**src/rtl/clk_monitor.sv**
```systemverilog
// -----------------------------------------------------------------------------
// clk_monitor
//
// Measures the period of a slow, asynchronous clock (clk_in) in sys_clk cycles,
// compares each measured period against an expected value with a tolerance, and
// tracks lock / fault status.
//
// Ports
//   sys_clk      in   single clock for all logic
//   reset        in   asynchronous, active-low reset
//   clk_in       in   divided clock under test, asynchronous to sys_clk
//   exp_period   in   [WIDTH-1:0] expected clk_in period in sys_clk cycles
//   tol          in   [7:0] allowed absolute deviation from exp_period
//   period       out  [WIDTH-1:0] last measured period
//   period_valid out  one-cycle pulse when period updates
//   edge_pulse   out  one-cycle pulse per detected clk_in rising edge
//   locked       out  LOCK_CNT consecutive in-range periods seen
//   fault        out  sticky out-of-range / timeout indication
//   state_dbg    out  [1:0] current FSM state (0 IDLE, 1 MEASURE, 2 LOCKED,
//                     3 FAULT) for observation only
//
// period_valid is a pure strobe with no back-pressure: period holds its value
// until the next pulse, and a consumer that misses the pulse can still read
// period afterwards.
// -----------------------------------------------------------------------------
module clk_monitor #(
  parameter int WIDTH    = 16,
  parameter int LOCK_CNT = 4
) (
  input  logic             sys_clk,
  input  logic             reset,
  input  logic             clk_in,
  input  logic [WIDTH-1:0] exp_period,
  input  logic [7:0]       tol,
  output logic [WIDTH-1:0] period,
  output logic             period_valid,
  output logic             edge_pulse,
  output logic             locked,
  output logic             fault,
  output logic [1:0]       state_dbg
);

  localparam int GW = $clog2(LOCK_CNT + 1);
  // Comparison width wide enough for both the WIDTH+1 difference and tol.
  localparam int CW = (WIDTH + 1 > 8) ? WIDTH + 1 : 8;
  localparam logic [WIDTH-1:0] CNT_MAX = '1;

  typedef enum logic [1:0] {
    S_IDLE    = 2'd0,
    S_MEASURE = 2'd1,
    S_LOCKED  = 2'd2,
    S_FAULT   = 2'd3
  } state_t;

  // ---------------------------------------------------------------------------
  // Synchroniser and edge detector
  // ---------------------------------------------------------------------------
  logic sync1;
  logic sync2;
  logic prev;

  // edge_pulse is registered, so it appears on the third sys_clk edge after
  // clk_in rises: sync1, sync2, then the edge flop itself.
  always_ff @(posedge sys_clk or negedge reset) begin
    if (!reset) begin
      sync1      <= 1'b0;
      sync2      <= 1'b0;
      prev       <= 1'b0;
      edge_pulse <= 1'b0;
    end else begin
      sync1      <= clk_in;
      sync2      <= sync1;
      prev       <= sync2;
      edge_pulse <= sync2 & ~prev;
    end
  end

  // ---------------------------------------------------------------------------
  // Period counter: restarts at 1 on each edge so that at the next edge it
  // holds exactly the number of sys_clk cycles between the two edges.
  // ---------------------------------------------------------------------------
  logic [WIDTH-1:0] cnt;
  logic             cnt_sat;

  assign cnt_sat = (cnt == CNT_MAX);

  always_ff @(posedge sys_clk or negedge reset) begin
    if (!reset) begin
      cnt <= '0;
    end else if (edge_pulse) begin
      cnt <= {{(WIDTH-1){1'b0}}, 1'b1};
    end else if (!cnt_sat) begin
      cnt <= cnt + 1'b1;
    end
  end

  // ---------------------------------------------------------------------------
  // Range check on the period being captured this cycle. The difference is
  // taken one bit wider and signed so that a period far below exp_period
  // cannot wrap into a small positive value.
  // ---------------------------------------------------------------------------
  logic signed [WIDTH:0] diff;
  logic        [WIDTH:0] abs_diff;
  logic                  in_range;

  always_comb begin
    diff     = $signed({1'b0, cnt}) - $signed({1'b0, exp_period});
    abs_diff = diff[WIDTH] ? $unsigned(-diff) : $unsigned(diff);
    in_range = (CW'(abs_diff) <= CW'(tol));
  end

  // ---------------------------------------------------------------------------
  // Lock FSM
  // ---------------------------------------------------------------------------
  state_t          state;
  state_t          state_n;
  logic [GW-1:0]   good_cnt;
  logic [GW-1:0]   good_n;
  logic [GW-1:0]   good_inc;
  logic            fault_flag;
  logic            fault_flag_n;
  logic            period_load;

  // good_cnt saturates at LOCK_CNT so it stays meaningful while LOCKED.
  assign good_inc = (good_cnt == GW'(LOCK_CNT)) ? good_cnt : good_cnt + 1'b1;

  always_comb begin
    state_n      = state;
    good_n       = good_cnt;
    fault_flag_n = fault_flag;
    period_load  = 1'b0;

    case (state)
      S_IDLE: begin
        // First edge only starts a measurement; there is no prior edge to
        // measure from, so no period is produced.
        if (edge_pulse) begin
          state_n = S_MEASURE;
          good_n  = '0;
        end
      end

      S_MEASURE: begin
        if (edge_pulse) begin
          period_load = 1'b1;
          if (in_range) begin
            good_n = good_inc;
            if (good_inc == GW'(LOCK_CNT)) begin
              state_n = S_LOCKED;
            end
          end else begin
            good_n = '0;
          end
        end else if (cnt_sat) begin
          // Timeout before ever locking: not treated as a fault.
          state_n = S_IDLE;
          good_n  = '0;
        end
      end

      S_LOCKED: begin
        if (edge_pulse) begin
          period_load = 1'b1;
          if (in_range) begin
            good_n = good_inc;
          end else begin
            state_n      = S_FAULT;
            good_n       = '0;
            fault_flag_n = 1'b1;
          end
        end else if (cnt_sat) begin
          state_n      = S_IDLE;
          good_n       = '0;
          fault_flag_n = 1'b1;
        end
      end

      S_FAULT: begin
        if (edge_pulse) begin
          period_load = 1'b1;
          if (in_range) begin
            good_n = good_inc;
            if (good_inc == GW'(LOCK_CNT)) begin
              state_n      = S_LOCKED;
              fault_flag_n = 1'b0;
            end
          end else begin
            good_n = '0;
          end
        end else if (cnt_sat) begin
          state_n      = S_IDLE;
          good_n       = '0;
          fault_flag_n = 1'b1;
        end
      end

      default: begin
        state_n = S_IDLE;
        good_n  = '0;
      end
    endcase
  end

  always_ff @(posedge sys_clk or negedge reset) begin
    if (!reset) begin
      state      <= S_IDLE;
      good_cnt   <= '0;
      fault_flag <= 1'b0;
    end else begin
      state      <= state_n;
      good_cnt   <= good_n;
      fault_flag <= fault_flag_n;
    end
  end

  // ---------------------------------------------------------------------------
  // Outputs. locked and fault are derived from the registered state / flag and
  // registered once more, so they change one cycle after the state does.
  // ---------------------------------------------------------------------------
  always_ff @(posedge sys_clk or negedge reset) begin
    if (!reset) begin
      period       <= '0;
      period_valid <= 1'b0;
      locked       <= 1'b0;
      fault        <= 1'b0;
    end else begin
      if (period_load) begin
        period <= cnt;
      end
      period_valid <= period_load;
      locked       <= (state == S_LOCKED);
      fault        <= fault_flag;
    end
  end

  assign state_dbg = state;

endmodule

```
**config.mk**
```make
export PLATFORM = asap7
export DESIGN_NAME = clk_monitor
export DESIGN_NICKNAME = d
export VERILOG_FILES = /design/src/rtl/clk_monitor.sv
export SDC_FILE = /design/constraint.sdc
export NUM_CORES = 1
export LEC_CHECK = 0
export ABC_AREA = 1
export BUFFER_PORTS_ARGS = -buffer_cell BUFx2_ASAP7_75t_R
export CAP_MARGIN = 10
export CORE_ASPECT_RATIO = 1.25
export CORE_MARGIN = 0.5
export CORE_UTILIZATION = 45
export CORNER = TC
export CTS_BUF_LIST = BUFx4_ASAP7_75t_R
export CTS_CLUSTER_SIZE = 8
export DETAILED_ROUTE_END_ITERATION = 7
export HOLD_SLACK_MARGIN = 8.0
export PLACE_DENSITY_LB_ADDON = 0.05
export SYNTH_ARGS = -nofsm -noshare
export SYNTH_HDL_FRONTEND = slang
export SYNTH_SLANG_ARGS = --single-unit
```
**constraint.sdc**
```tcl
# times in ps, capacitances in fF
create_clock -name sys_clk -period 1062 [get_ports sys_clk]
set_input_delay 212.4 -clock sys_clk [delete_from_list [all_inputs] [get_ports sys_clk]]
set_output_delay 212.4 -clock sys_clk [all_outputs]
set_load 2 [all_outputs]
```
**asap7_excerpts/config.mk**
```make
# Excerpt of asap7/config.mk
# A value set with ?= is a default, which the design's own settings replace.
export DONT_USE_CELLS          = *x1p*_ASAP7* *xp*_ASAP7*
export DONT_USE_CELLS          += SDF* ICG*
export IO_PLACER_H             ?= M4
export IO_PLACER_V             ?= M5
export PLACE_DENSITY ?= 0.60
export MIN_ROUTING_LAYER       ?= M2
export MIN_CLK_ROUTING_LAYER   ?= M4
export MAX_ROUTING_LAYER       ?= M7
```
**asap7_excerpts/tech.lef**
```lef
# Excerpt of asap7/lef/asap7_tech_1x_201209.lef
LAYER M2
  TYPE ROUTING ;
  DIRECTION HORIZONTAL ;
  WIDTH 0.018 ;
  PITCH 0.045 0.036 ;
END M2
LAYER M3
  TYPE ROUTING ;
  DIRECTION VERTICAL ;
  PITCH 0.036 ;
  WIDTH 0.018 ;
END M3
LAYER M4
  TYPE ROUTING ;
  DIRECTION HORIZONTAL ;
  PITCH 0.048 ;
  WIDTH 0.024 ;
END M4
LAYER M5
  TYPE ROUTING ;
  DIRECTION VERTICAL ;
  PITCH 0.048 ;
  WIDTH 0.024 ;
END M5
LAYER M6
  TYPE ROUTING ;
  DIRECTION HORIZONTAL ;
  PITCH 0.064 ;
  WIDTH 0.032 ;
END M6
LAYER M7
  TYPE ROUTING ;
  DIRECTION VERTICAL ;
  PITCH 0.064 ;
  WIDTH 0.032 ;
  TYPE ROUTING ;
  DIRECTION VERTICAL ;
END M7
# Excerpt of asap7/lef/asap7sc7p5t_28_R_1x_220121a.lef
SITE asap7sc7p5t
  CLASS CORE ;
  SIZE 0.054 BY 0.270 ;
END asap7sc7p5t
```
**asap7_excerpts/setRC.tcl**
```tcl
# Excerpt of asap7/setRC.tcl
# Resistance in kohm and capacitance in fF, per um of wire. Final timing uses extracted values instead.
set_layer_rc -layer M2 -resistance 4.62311E-02 -capacitance 1.84542E-01
set_layer_rc -layer M3 -resistance 3.63251E-02 -capacitance 1.53955E-01
set_layer_rc -layer M4 -resistance 2.03083E-02 -capacitance 1.89434E-01
set_layer_rc -layer M5 -resistance 1.93005E-02 -capacitance 1.71593E-01
set_layer_rc -layer M6 -resistance 1.18619E-02 -capacitance 1.76146E-01
set_layer_rc -layer M7 -resistance 1.25311E-02 -capacitance 1.47030E-01
set_wire_rc -signal -resistance 3.23151E-02 -capacitance 1.73323E-01
set_wire_rc -clock -resistance 5.13971E-02 -capacitance 1.44549E-01
```
**asap7_excerpts/cells.lib**
```liberty
/* Parts of the Liberty data used for synthesis and timing (excerpt, values as in the source). It
   holds, for a selection of cell families, the type with the most instances after synthesis (run
   1). It also covers part of the worst setup path after layout (run 1). Delay tables are given for
   some arcs of that path, cut to the rows and columns near its slews and loads. Of an arc's
   conditions, only those that set its delay on the path are kept. The other tables are samples, cut
   to their first index points. All files have the units and conditions of the first. Other cells,
   attributes and tables are omitted. */
/* asap7/lib/NLDM/asap7sc7p5t_INVBUF_RVT_TT_nldm_220122.lib.gz */
library (asap7sc7p5t_INVBUF_RVT_TT_nldm_211120) {
  delay_model : table_lookup;
  capacitive_load_unit (1,ff);
  leakage_power_unit : "1pW";
  time_unit : "1ps";
  voltage_unit : "1V";
  input_threshold_pct_fall : 50;
  input_threshold_pct_rise : 50;
  nom_temperature : 25;
  nom_voltage : 0.7;
  output_threshold_pct_fall : 50;
  output_threshold_pct_rise : 50;
  slew_lower_threshold_pct_fall : 10;
  slew_lower_threshold_pct_rise : 10;
  slew_upper_threshold_pct_fall : 90;
  slew_upper_threshold_pct_rise : 90;
  operating_conditions (PVT_0P7V_25C) {
    process : 1;
    temperature : 25;
    voltage : 0.7;
  }
  cell (INVx1_ASAP7_75t_R) {
    area : 0.04374;
    leakage_power () {
      value : 51.1588;
    }
    pin (Y) {
      direction : output;
      function : "!A";
    }
    pin (A) {
      direction : input;
      capacitance : 0.619928;
    }
  }
}
/* asap7/lib/NLDM/asap7sc7p5t_OA_RVT_TT_nldm_211120.lib.gz */
library (asap7sc7p5t_OA_RVT_TT_nldm_211120) {
  lu_table_template (delay_template_7x7_x1) {
    variable_1 : input_net_transition;
    variable_2 : total_output_net_capacitance;
  }
  cell (OAI21x1_ASAP7_75t_R) {
    area : 0.11664;
    pin (Y) {
      direction : output;
      function : "(!A1 * !A2) + (!B)";
      timing () {
        related_pin : "A2";
        timing_sense : negative_unate;
        timing_type : combinational;
        cell_fall (delay_template_7x7_x1) {
          index_1 ("10, 20, 40, 80");
          index_2 ("1.44, 2.88, 5.76, 11.52");
          values ( \
            "11.2579, 15.4091, 23.6117, 39.9646", \
            "13.4981, 17.8524, 26.0543, 42.4635", \
            "16.9359, 21.9755, 30.9006, 47.2554", \
            "21.7487, 28.0838, 38.6772, 56.7831" \
          );
        }
      }
    }
    pin (A1) {
      direction : input;
      capacitance : 1.1124;
    }
    pin (A2) {
      direction : input;
      capacitance : 0.952497;
    }
    pin (B) {
      direction : input;
      capacitance : 1.25069;
    }
  }
}
/* asap7/lib/NLDM/asap7sc7p5t_SIMPLE_RVT_TT_nldm_211120.lib.gz */
library (asap7sc7p5t_SIMPLE_RVT_TT_nldm_211120) {
  lu_table_template (delay_template_7x7_x1) {
    variable_1 : input_net_transition;
    variable_2 : total_output_net_capacitance;
  }
  power_lut_template (power_template_7x7_x1) {
    variable_1 : input_transition_time;
    variable_2 : total_output_net_capacitance;
  }
  cell (NAND2x1_ASAP7_75t_R) {
    area : 0.08748;
    leakage_power () {
      value : 91.2355;
    }
    pin (Y) {
      direction : output;
      function : "(!A) + (!B)";
    }
    pin (A) {
      direction : input;
      capacitance : 0.990183;
    }
    pin (B) {
      direction : input;
      capacitance : 0.990331;
    }
  }
  cell (NAND3x1_ASAP7_75t_R) {
    area : 0.16038;
    pin (Y) {
      direction : output;
      function : "(!A) + (!B) + (!C)";
      timing () {
        related_pin : "B";
        timing_sense : negative_unate;
        timing_type : combinational;
        cell_fall (delay_template_7x7_x1) {
          index_1 ("40, 80");
          index_2 ("0.72, 1.44, 2.88");
          values ( \
            "14.3025, 17.3081, 22.3745", \
            "17.3113, 21.3925, 28.0772" \
          );
        }
      }
    }
    pin (A) {
      direction : input;
      capacitance : 1.29358;
    }
    pin (B) {
      direction : input;
      capacitance : 1.26033;
    }
    pin (C) {
      direction : input;
      capacitance : 1.208;
    }
  }
  cell (NOR2x1_ASAP7_75t_R) {
    area : 0.08748;
    leakage_power () {
      value : 82.0628;
    }
    pin (Y) {
      direction : output;
      function : "(!A * !B)";
      internal_power () {
        related_pin : "B";
        rise_power (power_template_7x7_x1) {
          index_1 ("5, 10, 20");
          index_2 ("0.72, 1.44, 2.88");
          values ( \
            "0.228081, 0.232551, 0.235763", \
            "0.22085, 0.227728, 0.229636", \
            "0.215885, 0.21955, 0.223622" \
          );
        }
      }
    }
    pin (A) {
      direction : input;
      capacitance : 1.00136;
    }
    pin (B) {
      direction : input;
      capacitance : 1.01718;
    }
  }
  cell (NOR2x2_ASAP7_75t_R) {
    area : 0.1458;
    pin (Y) {
      direction : output;
      function : "(!A * !B)";
      timing () {
        related_pin : "A";
        timing_sense : negative_unate;
        timing_type : combinational;
        cell_fall (delay_template_7x7_x1) {
          index_1 ("10, 20, 40");
          index_2 ("1.44, 2.88, 5.76");
          values ( \
            "10.4477, 12.9059, 17.7242", \
            "13.5865, 16.426, 21.2654", \
            "18.053, 21.9103, 27.9938" \
          );
        }
      }
    }
    pin (A) {
      direction : input;
      capacitance : 1.93079;
    }
    pin (B) {
      direction : input;
      capacitance : 2.05083;
    }
  }
  cell (XOR2x2_ASAP7_75t_R) {
    area : 0.16038;
    pin (Y) {
      direction : output;
      function : "(A * !B) + (!A * B)";
      timing () {
        related_pin : "A";
        timing_sense : negative_unate;
        timing_type : combinational;
        when : "B";
        cell_rise (delay_template_7x7_x1) {
          index_1 ("10, 20, 40");
          index_2 ("1.44, 2.88, 5.76");
          values ( \
            "33.7981, 37.603, 44.1245", \
            "37.0541, 40.8184, 47.3287", \
            "42.2355, 46.0374, 52.5525" \
          );
        }
      }
    }
    pin (A) {
      direction : input;
      capacitance : 0.920837;
    }
    pin (B) {
      direction : input;
      capacitance : 0.972031;
    }
  }
}
```
== Cells and area after synthesis (run 1), for the excerpt's cell types ==
{| class="wikitable"
|+ Cells by type
! cell !! number !! area of all instances (µm²)
|-
| INVx1 || 90 || 3.937
|-
| NOR2x1 || 80 || 6.998
|-
| NAND2x1 || 61 || 5.336
|-
| XOR2x2 || 41 || 6.576
|-
| OAI21x1 || 31 || 3.616
|-
| NAND3x1 || 17 || 2.726
|-
| NOR2x2 || 5 || 0.729
|-
| types not in the excerpt (25) || 203 || 34.453
|-
| all cells || 528 || 64.371
|}

== Slew, load and delay along the final worst setup path (run 1) ==
Extracted parasitics: loads include the wires, and delays are computed at the effective capacitance, not at the whole load.

* Kind: input to register
* Input arrival: 212.4 ps

{| class="wikitable"
|+ Arc by arc
! cell !! timing arc !! edge in and out !! wire delay to the input (ps) !! input transition (ps) !! output load (fF) !! cell delay (ps)
|-
| BUFx2 || A -> Y || rise -> rise || 0.0 || 0.1 || 3.94 || 20.9
|-
| INVx1 || A -> Y || rise -> fall || 0.2 || 21.7 || 1.85 || 15.2
|-
| FAx1 || A -> CON || fall -> rise || 0.1 || 17.7 || 2.22 || 35.1
|-
| NOR3x1 || B -> Y || rise -> fall || 0.2 || 59.9 || 1.06 || 25.9
|-
| OAI21x1 || A2 -> Y || fall -> rise || 0.1 || 24.4 || 1.17 || 16.9
|-
| OAI21x1 || A2 -> Y || rise -> fall || 0.1 || 19.8 || 4.39 || 21.9
|-
| AOI21x1 || A1 -> Y || fall -> rise || 0.3 || 34.1 || 10.68 || 55.7
|-
| BUFx6f || A -> Y || rise -> rise || 0.4 || 102.2 || 12.34 || 40.9
|-
| NAND2x1 || B -> Y || rise -> fall || 2.4 || 26.5 || 0.96 || 12.1
|-
| XOR2x2 || A -> Y || fall -> rise || 0.1 || 13.7 || 2.02 || 36.5
|-
| XOR2x2 || A -> Y || rise -> fall || 0.2 || 15.3 || 1.89 || 30.1
|-
| NAND2x2 || A -> Y || fall -> rise || 0.1 || 13.6 || 3.00 || 16.5
|-
| NOR2x2 || A -> Y || rise -> fall || 0.3 || 20.5 || 5.76 || 21.2
|-
| INVx2 || A -> Y || fall -> rise || 0.6 || 26.8 || 1.28 || 11.9
|-
| NOR3x1 || B -> Y || rise -> fall || 0.1 || 12.7 || 1.48 || 15.6
|-
| NAND3x1 || A -> Y || fall -> rise || 0.2 || 23.3 || 3.01 || 25.5
|-
| NAND3x1 || B -> Y || rise -> fall || 0.4 || 41.0 || 1.30 || 16.8
|-
| NAND2x1 || B -> Y || fall -> rise || 0.1 || 20.7 || 3.25 || 24.2
|-
| OAI21x1 || A2 -> Y || rise -> fall || 0.4 || 36.1 || 2.28 || 19.0
|-
| NAND2x2 || B -> Y || fall -> rise || 0.3 || 28.8 || 0.62 || 13.2
|}

* Arrival: 693.9 ps
* Data required time: 1101.3 ps
* Path slack: 407.4 ps

==> impl_metrics.prom, run 1 <==
# TYPE chip_impl_metric gauge
chip_impl_metric{name="critical_path_peak_fanout",unit=""} 10
chip_impl_metric{name="clock-sinks",unit=""} 45
chip_impl_metric{name="hpwlAfterDp",unit="um"} 941.1
chip_impl_metric{name="final.period_utilization",unit="%"} 61.63
chip_impl_metric{name="p_per_area",unit="mW/mm^2"} 2890
chip_impl_metric{name="multiInputGateArea",unit="sq um"} 42.40
chip_impl_metric{name="maximum_number_of_pins_on_one_net_before_global_route_repair",unit=""} 46
chip_impl_metric{name="htree_num_levels",unit=""} 2
chip_impl_metric{name="grt_first_pass_wirelength",unit="um"} 1866
chip_impl_metric{name="cts_hold_buffers",unit=""} 0
chip_impl_info{name="timing_worst_setup_path_type",value="input pin to flip-flop"} 1
chip_impl_metric{name="chipWidth",unit="um"} 11.70
chip_impl_metric{name="die_height",unit="um"} 14.37
chip_impl_info{name="most-common-layout-cells",value="90 x INVx1, 80 x NOR2x1, 61 x NAND2x1, 48 x BUFx2"} 1
chip_impl_metric{name="cts.repair.resized",unit=""} 0
chip_impl_metric{name="power.share.switching",unit="%"} 47.39
chip_impl_metric{name="critPathArrivalTime",unit="ps"} 694
chip_impl_metric{name="dpl_cell_area",unit="sq um"} 72.13
chip_impl_metric{name="postLayoutCellArea",unit="sq um"} 72.80
chip_impl_info{name="synth_top_flop_cell",value="DFFASRHQNx1"} 1
chip_impl_metric{name="total_switching_power",unit="mW"} 0.09970
chip_impl_metric{name="finalWeightedCongestion",unit=""} 0.5314
chip_impl_metric{name="track_usage",unit="%"} 8.511
chip_impl_metric{name="synth_area_per_cell",unit="sq um"} 0.1219
chip_impl_metric{name="overall_die_area",unit="sq um"} 168.1
chip_impl_metric{name="dp_slack",unit="ps"} 344.1
chip_impl_info{name="worstHoldPathType",value="flip-flop to flip-flop"} 1
chip_impl_metric{name="cap_violations",unit=""} 0
chip_impl_info{name="critPathCaptureType",value="flip-flop"} 1
chip_impl_metric{name="floorplan.initialDensity",unit="%"} 45.74
chip_impl_info{name="min_from",value="sync1$_DFF_PN0_"} 1
chip_impl_metric{name="yosys.cell_types.count",unit=""} 32
chip_impl_info{name="cts_root_buf",value="BUFx4"} 1
chip_impl_metric{name="yosys_warnings",unit=""} 1
chip_impl_metric{name="timing_limited_maximum_frequency",unit="MHz"} 1528
chip_impl_metric{name="detail_route.vias_per_cell",unit=""} 5.862
chip_impl_info{name="rsz0062_at_grt",value="no"} 1
chip_impl_metric{name="combinationalPowerShare",unit="%"} 61.8
chip_impl_metric{name="drc_errors",unit=""} 0
chip_impl_metric{name="first_iter_violations",unit=""} 59
chip_impl_metric{name="final.setup.tns",unit="ps"} 0
chip_impl_metric{name="intPower",unit="mW"} 0.1106
chip_impl_metric{name="setup-violations-final",unit=""} 0
chip_impl_metric{name="ys_async_sr_fraction",unit="%"} 100.0
chip_impl_metric{name="area_growth",unit="%"} 13.09
chip_impl_metric{name="timing_worst_slew_pin_value",unit="ps"} 195.1
chip_impl_metric{name="fin_ws",unit="ps"} 407.4
chip_impl_metric{name="vias",unit=""} 4209
chip_impl_metric{name="final-max-slew-violation-count",unit=""} 0
chip_impl_metric{name="crit_required",unit="ps"} 1101
chip_impl_metric{name="final.setup_skew",unit="ps"} 3.584
chip_impl_metric{name="drt_first_pass_iters",unit=""} 2
chip_impl_metric{name="synth-seq-area-share",unit="%"} 26.50
chip_impl_metric{name="ant_nets",unit=""} 0
chip_impl_metric{name="avgRoutedWirePerCell",unit="um"} 1.518
chip_impl_metric{name="hold_violation_total_from_the_final_report",unit=""} 0
chip_impl_info{name="worst_reg2reg_path_startpoint",value="cnt[1]$_DFFE_PN0P_"} 1
chip_impl_metric{name="synth_area",unit="sq um"} 64.37
chip_impl_metric{name="final_layout_size_suffix_gt1_share",unit="%"} 25.16
chip_impl_metric{name="seq_power_share",unit="%"} 26.1
chip_impl_metric{name="sequential_cell_area",unit="sq um"} 17.06
chip_impl_metric{name="coreArea",unit="sq um"} 140.7
chip_impl_metric{name="power.leakage",unit="nW"} 52.16
chip_impl_metric{name="vdd.ir_drop.worst",unit="V"} 0.001624
chip_impl_info{name="startpoint",value="exp_period[1]"} 1
chip_impl_info{name="timing.critical_path.from_type",value="input pin"} 1
chip_impl_info{name="run_status",value="finished, final reports clean"} 1
chip_impl_metric{name="ys_ff_latch",unit=""} 45
chip_impl_metric{name="fin_crit",unit="ps"} 654.6
chip_impl_metric{name="cts-buffers-inserted",unit=""} 5
chip_impl_metric{name="placementRows",unit=""} 49
chip_impl_metric{name="overall_overflow_remaining_after_global_route",unit=""} 0
chip_impl_metric{name="n_antenna_cell",unit=""} 0
chip_impl_metric{name="relSlewSlack",unit="%"} 39.04
chip_impl_metric{name="wirelength",unit="um"} 1090
chip_impl_metric{name="nets",unit=""} 648
chip_impl_metric{name="maximum_clock_insertion_buffer_count",unit=""} 2
chip_impl_metric{name="worstSkewPairLatency",unit="ps"} 57
chip_impl_metric{name="number_of_placed_i_o_pins",unit=""} 49
chip_impl_metric{name="layout.filler_cells",unit=""} 837
chip_impl_metric{name="postCtsSetupBuffers",unit=""} 0
chip_impl_info{name="layout_commonest_cell",value="INVx1"} 1
chip_impl_metric{name="power.clock.fraction",unit="%"} 12.2
chip_impl_info{name="cts_tree",value="done"} 1
chip_impl_metric{name="portBuffers",unit=""} 48
chip_impl_metric{name="grt_pass1_vias",unit=""} 4286
chip_impl_metric{name="post_synth_inst_count",unit=""} 528
chip_impl_metric{name="cts.reportedPaths.clkPinSlew",unit="ps"} 23
-- Yosys cell counts (2+ instances only) --
cell type	number	area, sq um
INVx1	90	3.937
NOR2x1	80	6.998
NAND2x1	61	5.336
DFFASRHQNx1	45	17.06
AO21x1	41	3.587
XOR2x2	41	6.576
AOI21x1	32	3.732
OAI21x1	31	3.616
AND2x2	19	1.662
NAND3x1	17	2.726
OA21x2	10	1.021
AND3x1	8	0.6998
NAND2x2	7	1.021
XNOR2x2	7	1.123
BUFx2	6	0.4374
NOR2x2	5	0.7290
AOI211x1	3	0.5249
INVx2	3	0.1750
OR3x1	3	0.2624
AND3x2	2	0.2041
AOI22x1	2	0.2916
BUFx3	2	0.1750
NAND3x2	2	0.5832
NOR3x1	2	0.3208
NOR3x2	2	0.5832
-- registers in the layout, indices dropped and copies added (netlist names), 2 cells and up --
signal / cells
state_dbg: 2
good_cnt: 3
period: 16
cnt: 16
-- power groups by stage --
stage	logic, mW	clock network, mW	registers [mW]
3_3_place_gp	0.130	0	0.0559
2_1_floorplan	0.116	0	0.0532
6_report	0.130	0.0256	0.0548
3_5_place_dp	0.131	0	0.0561
5_1_grt	0.138	0.0276	0.0556
4_1_cts	0.131	0.0265	0.0549
-- layer usage --
metal	vias to the layer above	wire, um	global-route usage (%)
M7	-	0	0
M6	0	0	0
M5	0	33	2.431
M4	39	28	1.034
M3	88	614	19.10
M2	2306	414	18.37
M1	1776	-	-
-- worst paths after layout --
path | end | slack (ps) | cells past startpoint
worst max-delay path | state_dbg[1]$_DFFE_PN0P_ | 407 | 20
worst min register to register | sync2$_DFF_PN0_ | 47 | 1
worst min-delay path | sync2$_DFF_PN0_ | 47 | 1
max in group asynchronous | fault_flag$_DFFE_PN0P_ | 834 | 1
worst max register to register | state_dbg[1]$_DFFE_PN0P_ | 473 | 19
min in group asynchronous | period[14]$_DFFE_PN0P_ | 189 | 1
-- layout make-up --
| cell class | instances | share of cell area [%] |
|---|---|---|
| clock buffers | 6 | 0.8412 |
| clock inverters | 1 | 0.08011 |
| inverters | 93 | 5.648 |
| multi-input cells | 380 | 58.24 |
| flip-flops and latches | 45 | 23.43 |
| well taps | 98 | 3.925 |
| tie cells | 45 | 2.704 |
| repair buffers | 50 | 5.127 |
-- worst max-delay path: stages --
cell	delay, ps
BUFx2	21
INVx1	15
FAx1	35
NOR3x1	26
OAI21x1	17
OAI21x1	22
AOI21x1	56
BUFx6f	41
NAND2x1	12
XOR2x2	36
XOR2x2	30
NAND2x2	16
NOR2x2	21
INVx2	12
NOR3x1	16
NAND3x1	25
NAND3x1	17
NAND2x1	24
OAI21x1	19
NAND2x2	13
-- cell families after synthesis --
logic type,after synthesis,share of synthesized area (%)
buffers and inverters,102,7.565
other,1,0.06795
xor gates and xnor gates,49,12.23
DFF,45,26.50
adders and majority gates,1,0.3171
and+or+nand+nor,209,32.96
AOI/OAI and AO/OA,121,20.36
-- through the flow --
stage | utilization, % | cells | total power, mW | hold slack, ps
floorplan | - | 572 | 0.1694 | 46.63
global placement | 51.14 | 710 | 0.1862 | 47.13
detailed placement | 51.25 | 711 | 0.1872 | 48.18
CTS | 51.72 | 718 | 0.2128 | 47.50
global route | 51.72 | 718 | 0.2212 | 50.31
finish | 51.72 | 718 | 0.2104 | 47.09
(Power assumes the default switching activity.)
==> run 2: changes to the inputs <==
==> constraint.sdc (replaced) <==
# times in ps, capacitances in fF
create_clock -name sys_clk -period 553 [get_ports sys_clk]
set_input_delay 110.6 -clock sys_clk [delete_from_list [all_inputs] [get_ports sys_clk]]
set_output_delay 110.6 -clock sys_clk [all_outputs]
set_load 2 [all_outputs]
==> run 2 against run 1 <==
Critical path type is now flip-flop to flip-flop; final area is 5.6% higher; cell count is 6.4% higher; critical path depth is 1 lower.
==> impl_metrics.prom, run 2 (synthesized netlist as in run 1, its figures left out) <==
# TYPE chip_impl_metric gauge
chip_impl_info{name="run_status",value="finished, final reports clean"} 1
chip_impl_metric{name="overall_overflow_remaining_after_global_route",unit=""} 0
chip_impl_metric{name="cts_hold_buffers",unit=""} 0
chip_impl_metric{name="setup-violations-final",unit=""} 0
chip_impl_metric{name="portBuffers",unit=""} 48
chip_impl_metric{name="number_of_placed_i_o_pins",unit=""} 49
chip_impl_metric{name="critPathArrivalTime",unit="ps"} 562
chip_impl_metric{name="numPlacedInstances",unit=""} 757
chip_impl_info{name="cts_root_buf",value="BUFx4"} 1
chip_impl_metric{name="grt_pass1_vias",unit=""} 4403
chip_impl_metric{name="grt_first_pass_wirelength",unit="um"} 1938
chip_impl_metric{name="m2_length",unit="um"} 426
chip_impl_metric{name="cts.reportedPaths.clkPinSlew",unit="ps"} 25
chip_impl_metric{name="critical_path_peak_fanout",unit=""} 3
chip_impl_metric{name="vdd.ir_drop.worst",unit="V"} 0.003599
chip_impl_metric{name="power",unit="mW"} 0.4291
chip_impl_metric{name="drc_errors",unit=""} 0
chip_impl_info{name="layout_commonest_cell",value="INVx1"} 1
chip_impl_metric{name="power.leakage",unit="nW"} 58.16
chip_impl_metric{name="worstSkewPairLatency",unit="ps"} 57
chip_impl_info{name="cts_tree",value="done"} 1
chip_impl_metric{name="coreArea",unit="sq um"} 140.7
chip_impl_metric{name="crit_required",unit="ps"} 595
chip_impl_metric{name="cts.repair.resized",unit=""} 0
chip_impl_metric{name="wirelength",unit="um"} 1134
chip_impl_info{name="worstHoldPathType",value="flip-flop to flip-flop"} 1
chip_impl_metric{name="maximum_number_of_pins_on_one_net_before_global_route_repair",unit=""} 46
chip_impl_metric{name="final-max-slew-violation-count",unit=""} 0
chip_impl_metric{name="hold-path-cell-count",unit=""} 1
chip_impl_metric{name="cts-buffers-inserted",unit=""} 5
chip_impl_metric{name="floorplan.initialDensity",unit="%"} 45.74
chip_impl_metric{name="postCtsSetupBuffers",unit=""} 0
chip_impl_metric{name="nets",unit=""} 694
chip_impl_info{name="critPathCaptureType",value="flip-flop"} 1
chip_impl_info{name="timing_worst_setup_path_type",value="flip-flop to flip-flop"} 1
chip_impl_metric{name="m4_wire_len",unit="um"} 43
chip_impl_metric{name="placementRows",unit=""} 49
chip_impl_metric{name="cap_violations",unit=""} 0
chip_impl_info{name="largestRegisters",value="cnt: 16 flops, period: 16 flops, good_cnt: 3 flops"} 1
chip_impl_metric{name="timing_worst_slew_pin_value",unit="ps"} 213.6
chip_impl_metric{name="detail_route.vias_per_cell",unit=""} 5.852
chip_impl_metric{name="timing_limited_maximum_frequency",unit="MHz"} 1925
chip_impl_info{name="min_from",value="sync1$_DFF_PN0_"} 1
chip_impl_metric{name="final.period_utilization",unit="%"} 93.95
chip_impl_metric{name="drt_first_pass_iters",unit=""} 3
chip_impl_metric{name="die_height",unit="um"} 14.37
chip_impl_metric{name="finalWeightedCongestion",unit=""} 0.5449
chip_impl_metric{name="vias",unit=""} 4471
chip_impl_info{name="startpoint",value="cnt[1]$_DFFE_PN0P_"} 1
chip_impl_metric{name="finalNonFillerCells",unit=""} 764
chip_impl_metric{name="wl_m3",unit="um"} 632
chip_impl_metric{name="track_usage",unit="%"} 8.745
chip_impl_metric{name="avgRoutedWirePerCell",unit="um"} 1.484
chip_impl_metric{name="clock-sinks",unit=""} 45
chip_impl_metric{name="hold_violation_total_from_the_final_report",unit=""} 0
chip_impl_metric{name="overall_die_area",unit="sq um"} 168.1
chip_impl_info{name="worst_reg2reg_path_startpoint",value="cnt[1]$_DFFE_PN0P_"} 1
chip_impl_metric{name="relSlewSlack",unit="%"} 33.26
chip_impl_info{name="rsz0062_at_grt",value="no"} 1
chip_impl_metric{name="area_growth",unit="%"} 19.43
chip_impl_info{name="timing.critical_path.from_type",value="flip-flop"} 1
chip_impl_metric{name="htree_num_levels",unit=""} 2
chip_impl_metric{name="p_per_area",unit="mW/mm^2"} 5582
chip_impl_metric{name="chipWidth",unit="um"} 11.70
chip_impl_metric{name="fin_crit",unit="ps"} 519.6
chip_impl_metric{name="maximum_clock_insertion_buffer_count",unit=""} 2
chip_impl_metric{name="hpwlAfterDp",unit="um"} 1003
chip_impl_metric{name="final_layout_size_suffix_gt1_share",unit="%"} 30.33
chip_impl_metric{name="ant_nets",unit=""} 0
chip_impl_info{name="most-common-layout-cells",value="90 x INVx1, 80 x NOR2x1, 61 x NAND2x1, 48 x BUFx2, 46 x BUFx3"} 1
chip_impl_metric{name="r2r_cells",unit=""} 19
chip_impl_metric{name="first_iter_violations",unit=""} 65
chip_impl_metric{name="final.setup_skew",unit="ps"} 3.762
chip_impl_metric{name="n_antenna_cell",unit=""} 0
## run 2: cell types whose count changed in the layout (fill, tap and decap cells not counted), sizes merged
| cell | delta |
|---|---|
| BUF | +46 |
## run 2: final timing paths
path	endpoint	slack (ps)
max in group asynchronous	period[2]$_DFFE_PN0P_	420
max	state_dbg[0]$_DFFE_PN0P_	33
min reg2reg	sync2$_DFF_PN0_	48
min	sync2$_DFF_PN0_	48
max reg2reg	state_dbg[0]$_DFFE_PN0P_	33
min in group asynchronous	period_valid$_DFF_PN0_	77
## run 2: layout make-up
class / instances / area [sq um]
clock buffers: 6 / 0.6124
clock inverters: 1 / 0.05832
fillers: 817 / 63.86
inverters: 93 / 4.112
multi-input cells: 380 / 42.40
flip-flops and latches: 45 / 17.06
well taps: 98 / 2.858
tie cells: 45 / 1.968
repair buffers: 96 / 7.815
## run 2: critical path, cell delays in order, from the launching register on
cell	delay, ps
DFFASRHQNx1	62
INVx1	21
FAx1	38
INVx1	23
NAND2x1	19
AOI21x1	16
XOR2x2	38
NOR2x1	21
BUFx3	27
AOI21x1	16
XOR2x2	33
OAI21x1	19
NOR2x1	21
NAND3x1	27
NOR3x1	22
NAND3x1	25
NAND3x1	16
NAND2x1	24
OAI21x1	19
NAND2x2	14
## run 2: layer usage
metal | GRT usage (%) | vias up | part of all wire [%]
M7 | 0 | - | 0
M1 | - | 1867 | -
M3 | 19.65 | 143 | 56
M2 | 19.01 | 2414 | 38
M5 | 2.310 | 0 | 2.7
M6 | 0 | 0 | 0
M4 | 1.058 | 47 | 3.8
## run 2: per-stage QoR
| step | setup TNS (ps) | util, % | hold slack, ps | setup WS (ps) | instance area, sq um |
|---|---|---|---|---|---|
| 5_1_grt | 0 | 54.63 | 48.25 | 2.409 | 76.88 |
| 6_report | 0 | 54.63 | 48.46 | 33.44 | 76.88 |
| 3_5_place_dp | -133.6 | 54.15 | 49.56 | -28.96 | 76.21 |
| 4_1_cts | 0 | 54.63 | 48.92 | 28.79 | 76.88 |
| 2_1_floorplan | 0 | - | 46.63 | 9.969 | 66.30 |
| 3_3_place_gp | -104.1 | 54.15 | 48.95 | -21.69 | 76.21 |
## run 2: report_power, final
group	switching [mW]	leakage [nW]	internal, mW
clock network	0.0286	0.767	0.0201
registers	0.0129	6.89	0.0896
logic	0.155	50.5	0.123
==> run 3: changes to the inputs <==
--- a/config.mk
+++ b/config.mk
@@ -5,7 +5,6 @@
 export SDC_FILE = /design/constraint.sdc
 export NUM_CORES = 1
 export LEC_CHECK = 0
-export ABC_AREA = 1
 export BUFFER_PORTS_ARGS = -buffer_cell BUFx2_ASAP7_75t_R
 export CAP_MARGIN = 10
 export CORE_ASPECT_RATIO = 1.25
==> run 3 against run 2 <==
Register-to-register slack worse by 5 ps; die area down 6.8%; final area down 9.0%; flip-flop and latch count unchanged; area after synthesis down 7.3%; critical path type unchanged; largest power group unchanged.
==> impl_metrics.prom, run 3 <==
# TYPE chip_impl_metric gauge
chip_impl_info{name="run_status",value="finished, final reports clean"} 1
chip_impl_metric{name="clock-sinks",unit=""} 45
chip_impl_metric{name="maximum_clock_insertion_buffer_count",unit=""} 2
chip_impl_metric{name="cts-buffers-inserted",unit=""} 5
chip_impl_metric{name="chipWidth",unit="um"} 11.30
chip_impl_metric{name="maximum_number_of_pins_on_one_net_before_global_route_repair",unit=""} 46
chip_impl_metric{name="final.setup.tns",unit="ps"} 0
chip_impl_metric{name="final-max-slew-violation-count",unit=""} 0
chip_impl_metric{name="final.setup_skew",unit="ps"} 3.993
chip_impl_info{name="yosys.cell_count.top_type",value="DFFASRHQNx1"} 1
chip_impl_metric{name="grt_pass1_vias",unit=""} 4086
chip_impl_metric{name="vias",unit=""} 4203
chip_impl_metric{name="global_route.usage.m3",unit="%"} 19.24
chip_impl_metric{name="r2r_cells",unit=""} 14
chip_impl_metric{name="fin_ws",unit="ps"} 28.89
chip_impl_metric{name="postLayoutCellArea",unit="sq um"} 70.00
chip_impl_info{name="cts_tree",value="done"} 1
chip_impl_metric{name="drt_first_pass_iters",unit=""} 4
chip_impl_info{name="worst_reg2reg_path_startpoint",value="cnt[1]$_DFFE_PN0P_"} 1
chip_impl_metric{name="cts.repair.resized",unit=""} 0
chip_impl_metric{name="overall_overflow_remaining_after_global_route",unit=""} 0
chip_impl_metric{name="critPathArrivalTime",unit="ps"} 564
chip_impl_metric{name="layout.filler_cells",unit=""} 731
chip_impl_metric{name="power.share.switching",unit="%"} 37.78
chip_impl_info{name="timing.critical_path.from_type",value="flip-flop"} 1
chip_impl_metric{name="ant_nets",unit=""} 0
chip_impl_info{name="cts_root_buf",value="BUFx4"} 1
chip_impl_metric{name="vdd.ir_drop.worst",unit="V"} 0.002913
chip_impl_metric{name="fin_crit",unit="ps"} 524.1
chip_impl_info{name="rsz0062_at_grt",value="no"} 1
chip_impl_metric{name="hold_violation_total_from_the_final_report",unit=""} 0
chip_impl_info{name="synth_top_flop_cell",value="DFFASRHQNx1"} 1
chip_impl_metric{name="final.period_utilization",unit="%"} 94.78
chip_impl_metric{name="power.leakage",unit="nW"} 55.28
chip_impl_info{name="most-common-layout-cells",value="48 x BUFx2, 45 x DFFASRHQNx1, 45 x TIEHIx1, 42 x INVx1, 42 x OA21x2"} 1
chip_impl_info{name="crit_path_cell_trace",value="INVx1, FAx1, MAJx2, MAJx2, OR3x1, AND2x2, XOR2x2, AO21x1, OR4x1, NOR2x1, OA222x2, AND4x2, AND4x1, AO21x2"} 1
chip_impl_metric{name="yosys.cell_types.count",unit=""} 48
chip_impl_metric{name="hold-worst-slack",unit="ps"} 49.02
chip_impl_metric{name="ff2ff_setup_slack",unit="ps"} 29
chip_impl_info{name="worstHoldPathType",value="flip-flop to flip-flop"} 1
chip_impl_metric{name="overall_die_area",unit="sq um"} 156.7
chip_impl_metric{name="detail_route.vias_per_cell",unit=""} 6.417
chip_impl_metric{name="post_synth_inst_count",unit=""} 445
chip_impl_metric{name="yosys_warnings",unit=""} 1
chip_impl_info{name="startpoint",value="cnt[1]$_DFFE_PN0P_"} 1
chip_impl_info{name="synth.top_cells.by_count",value="45 x DFFASRHQNx1, 42 x INVx1, 42 x OA21x2"} 1
chip_impl_metric{name="first_iter_violations",unit=""} 82
chip_impl_metric{name="postCtsSetupBuffers",unit=""} 0
chip_impl_info{name="critical_path.top_delay_family",value="simple AND/OR/NAND/NOR gates"} 1
chip_impl_metric{name="global_route.usage.m4",unit="%"} 1.521
chip_impl_metric{name="timing_worst_slew_pin_value",unit="ps"} 193.0
chip_impl_metric{name="n_antenna_cell",unit=""} 0
chip_impl_metric{name="synth_area_per_cell",unit="sq um"} 0.1340
chip_impl_info{name="worst_r2r_endpoint",value="good_cnt[0]$_DFFE_PN0P_"} 1
chip_impl_info{name="synthDominantAreaCellType",value="DFFASRHQNx1"} 1
chip_impl_metric{name="final_layout_size_suffix_gt1_share",unit="%"} 46.52
chip_impl_metric{name="nets",unit=""} 588
chip_impl_info{name="critPathCaptureType",value="flip-flop"} 1
chip_impl_metric{name="number_of_placed_i_o_pins",unit=""} 49
chip_impl_metric{name="ys_async_sr_fraction",unit="%"} 100.0
chip_impl_metric{name="cts.reportedPaths.clkPinSlew",unit="ps"} 26
chip_impl_metric{name="seq_power_share",unit="%"} 25.7
chip_impl_metric{name="area_growth",unit="%"} 17.35
chip_impl_info{name="setup.worst_path.end",value="good_cnt[0]$_DFFE_PN0P_"} 1
chip_impl_metric{name="portBuffers",unit=""} 48
chip_impl_metric{name="depth_of_the_critical_timing_path_with_buffers_and_inverters_included",unit=""} 14
chip_impl_info{name="largestRegisters",value="cnt: 16 flops, period: 16 flops, good_cnt: 3 flops"} 1
chip_impl_metric{name="fraction_of_synthesized_cell_area_taken_by_the_top_area_cell_type",unit="%"} 28.60
chip_impl_metric{name="cap_violations",unit=""} 0
chip_impl_metric{name="worstSkewPairLatency",unit="ps"} 57
chip_impl_info{name="cp_slowest_cell",value="DFFASRHQNx1"} 1
chip_impl_metric{name="numPlacedInstances",unit=""} 647
chip_impl_metric{name="synth_area",unit="sq um"} 59.65
chip_impl_metric{name="intPower",unit="mW"} 0.2359
chip_impl_metric{name="critical_path_peak_fanout",unit=""} 7
chip_impl_info{name="netlist_top_cells_area",value="DFFASRHQNx1 29%, XOR2x2 8.3%, OA21x2 7.2%"} 1
chip_impl_metric{name="avgRoutedWirePerCell",unit="um"} 1.643
chip_impl_metric{name="synth-seq-area-share",unit="%"} 28.60
chip_impl_metric{name="m2_usage",unit="%"} 19.23
chip_impl_metric{name="total_switching_power",unit="mW"} 0.1432
chip_impl_metric{name="finalNonFillerCells",unit=""} 655
chip_impl_metric{name="drc_errors",unit=""} 0
chip_impl_metric{name="wirelength",unit="um"} 1076
chip_impl_metric{name="timing.critical_path.buf_inv",unit=""} 1
chip_impl_metric{name="ys_ff_latch",unit=""} 45
chip_impl_info{name="cell_with_the_most_instances_on_the_worst_path",value="MAJx2"} 1
chip_impl_metric{name="relSlewSlack",unit="%"} 39.68
chip_impl_metric{name="die_height",unit="um"} 13.87
chip_impl_metric{name="timing_limited_maximum_frequency",unit="MHz"} 1908
chip_impl_metric{name="dpl_cell_area",unit="sq um"} 69.27
chip_impl_metric{name="p_per_area",unit="mW/mm^2"} 5416
chip_impl_metric{name="track_usage",unit="%"} 8.752
chip_impl_metric{name="htree_num_levels",unit=""} 2
chip_impl_metric{name="dp_slack",unit="ps"} -26.60
chip_impl_metric{name="worst_path_largest_cell_delay",unit="ps"} 64
chip_impl_metric{name="floorplan.initialDensity",unit="%"} 46.05
chip_impl_info{name="timing_worst_setup_path_type",value="flip-flop to flip-flop"} 1
chip_impl_metric{name="power.clock.fraction",unit="%"} 13.3
chip_impl_metric{name="crit_required",unit="ps"} 593
chip_impl_metric{name="finalWeightedCongestion",unit=""} 0.5654
chip_impl_metric{name="combinationalPowerShare",unit="%"} 61.0
chip_impl_metric{name="cts_hold_buffers",unit=""} 0
chip_impl_metric{name="coreArea",unit="sq um"} 129.5
chip_impl_info{name="global_route.peak_usage_layer",value="M3"} 1
chip_impl_metric{name="hpwlAfterDp",unit="um"} 891.9
chip_impl_info{name="layout_commonest_cell",value="BUFx2"} 1
chip_impl_metric{name="placementRows",unit=""} 47
chip_impl_metric{name="setup-violations-final",unit=""} 0
chip_impl_metric{name="grt_first_pass_wirelength",unit="um"} 1800
chip_impl_info{name="min_from",value="sync1$_DFF_PN0_"} 1
## run 3: stage by stage
| step | total power, mW | util, % |
|---|---|---|
| final | 0.3791 | 54.05 |
| after global routing | 0.3952 | 54.05 |
| after detailed placement | 0.3319 | 53.48 |
| after CTS | 0.3816 | 54.05 |
| after floorplan | 0.2800 | - |
| after global placement | 0.3303 | 53.48 |
## run 3: cell type report
| class | instances | area [sq um] | area share, % |
|---|---|---|---|
| Clock buffer | 6 | 0.6124 | 0.8748 |
| Clock inverter | 2 | 0.1166 | 0.1666 |
| Inverter | 43 | 1.895 | 2.708 |
| Multi-Input combinational cell | 333 | 38.64 | 55.20 |
| Sequential cell | 45 | 17.06 | 24.37 |
| Tap cell | 94 | 2.741 | 3.916 |
| Tie cell | 45 | 1.968 | 2.812 |
| Timing Repair Buffer | 87 | 6.969 | 9.956 |
## run 3: kinds of logic after synthesis
logic type      share of synthesized area (%)
fa+ha+maj                               3.422
compound gates                          25.81
flops                                   28.60
buf+inv                                 6.551
xor+xnor                                12.12
simple gates                            23.42
other cells                           0.07333
## run 3: worst min-delay path by stage
stage                                  to  slack (ps)  cells past startpoint
after floorplan           sync2$_DFF_PN0_          47                      1
after global placement    sync2$_DFF_PN0_          49                      1
after detailed placement  sync2$_DFF_PN0_          50                      1
after CTS                 sync1$_DFF_PN0_          49                      1
after global routing      sync1$_DFF_PN0_          46                      1
final                     sync2$_DFF_PN0_          49                      1
## run 3: worst reg2reg max path: stages (launching register included)
cell and delay, ps:
DFFASRHQNx1 64, INVx1 24, FAx1 33, MAJx2 36
MAJx2 34, OR3x1 41, AND2x2 29, XOR2x2 31
AO21x1 25, OR4x1 41, NOR2x1 14, OA222x2 34
AND4x2 48, AND4x1 36, AO21x2 18
## run 3: routing by layer
layer  routed length (um)  share of wire, %
M2                    419                39
M3                    583                54
M5                     26               2.4
M4                     46               4.3
M7                      0                 0
M6                      0                 0
## run 3: power by group through the flow
stage	logic [mW]	registers (mW)	clock network [mW]
3_3_place_gp	0.231	0.0998	0
3_5_place_dp	0.232	0.100	0
5_1_grt	0.243	0.0986	0.0540
2_1_floorplan	0.186	0.0942	0
6_report	0.231	0.0976	0.0503
4_1_cts	0.232	0.0978	0.0513
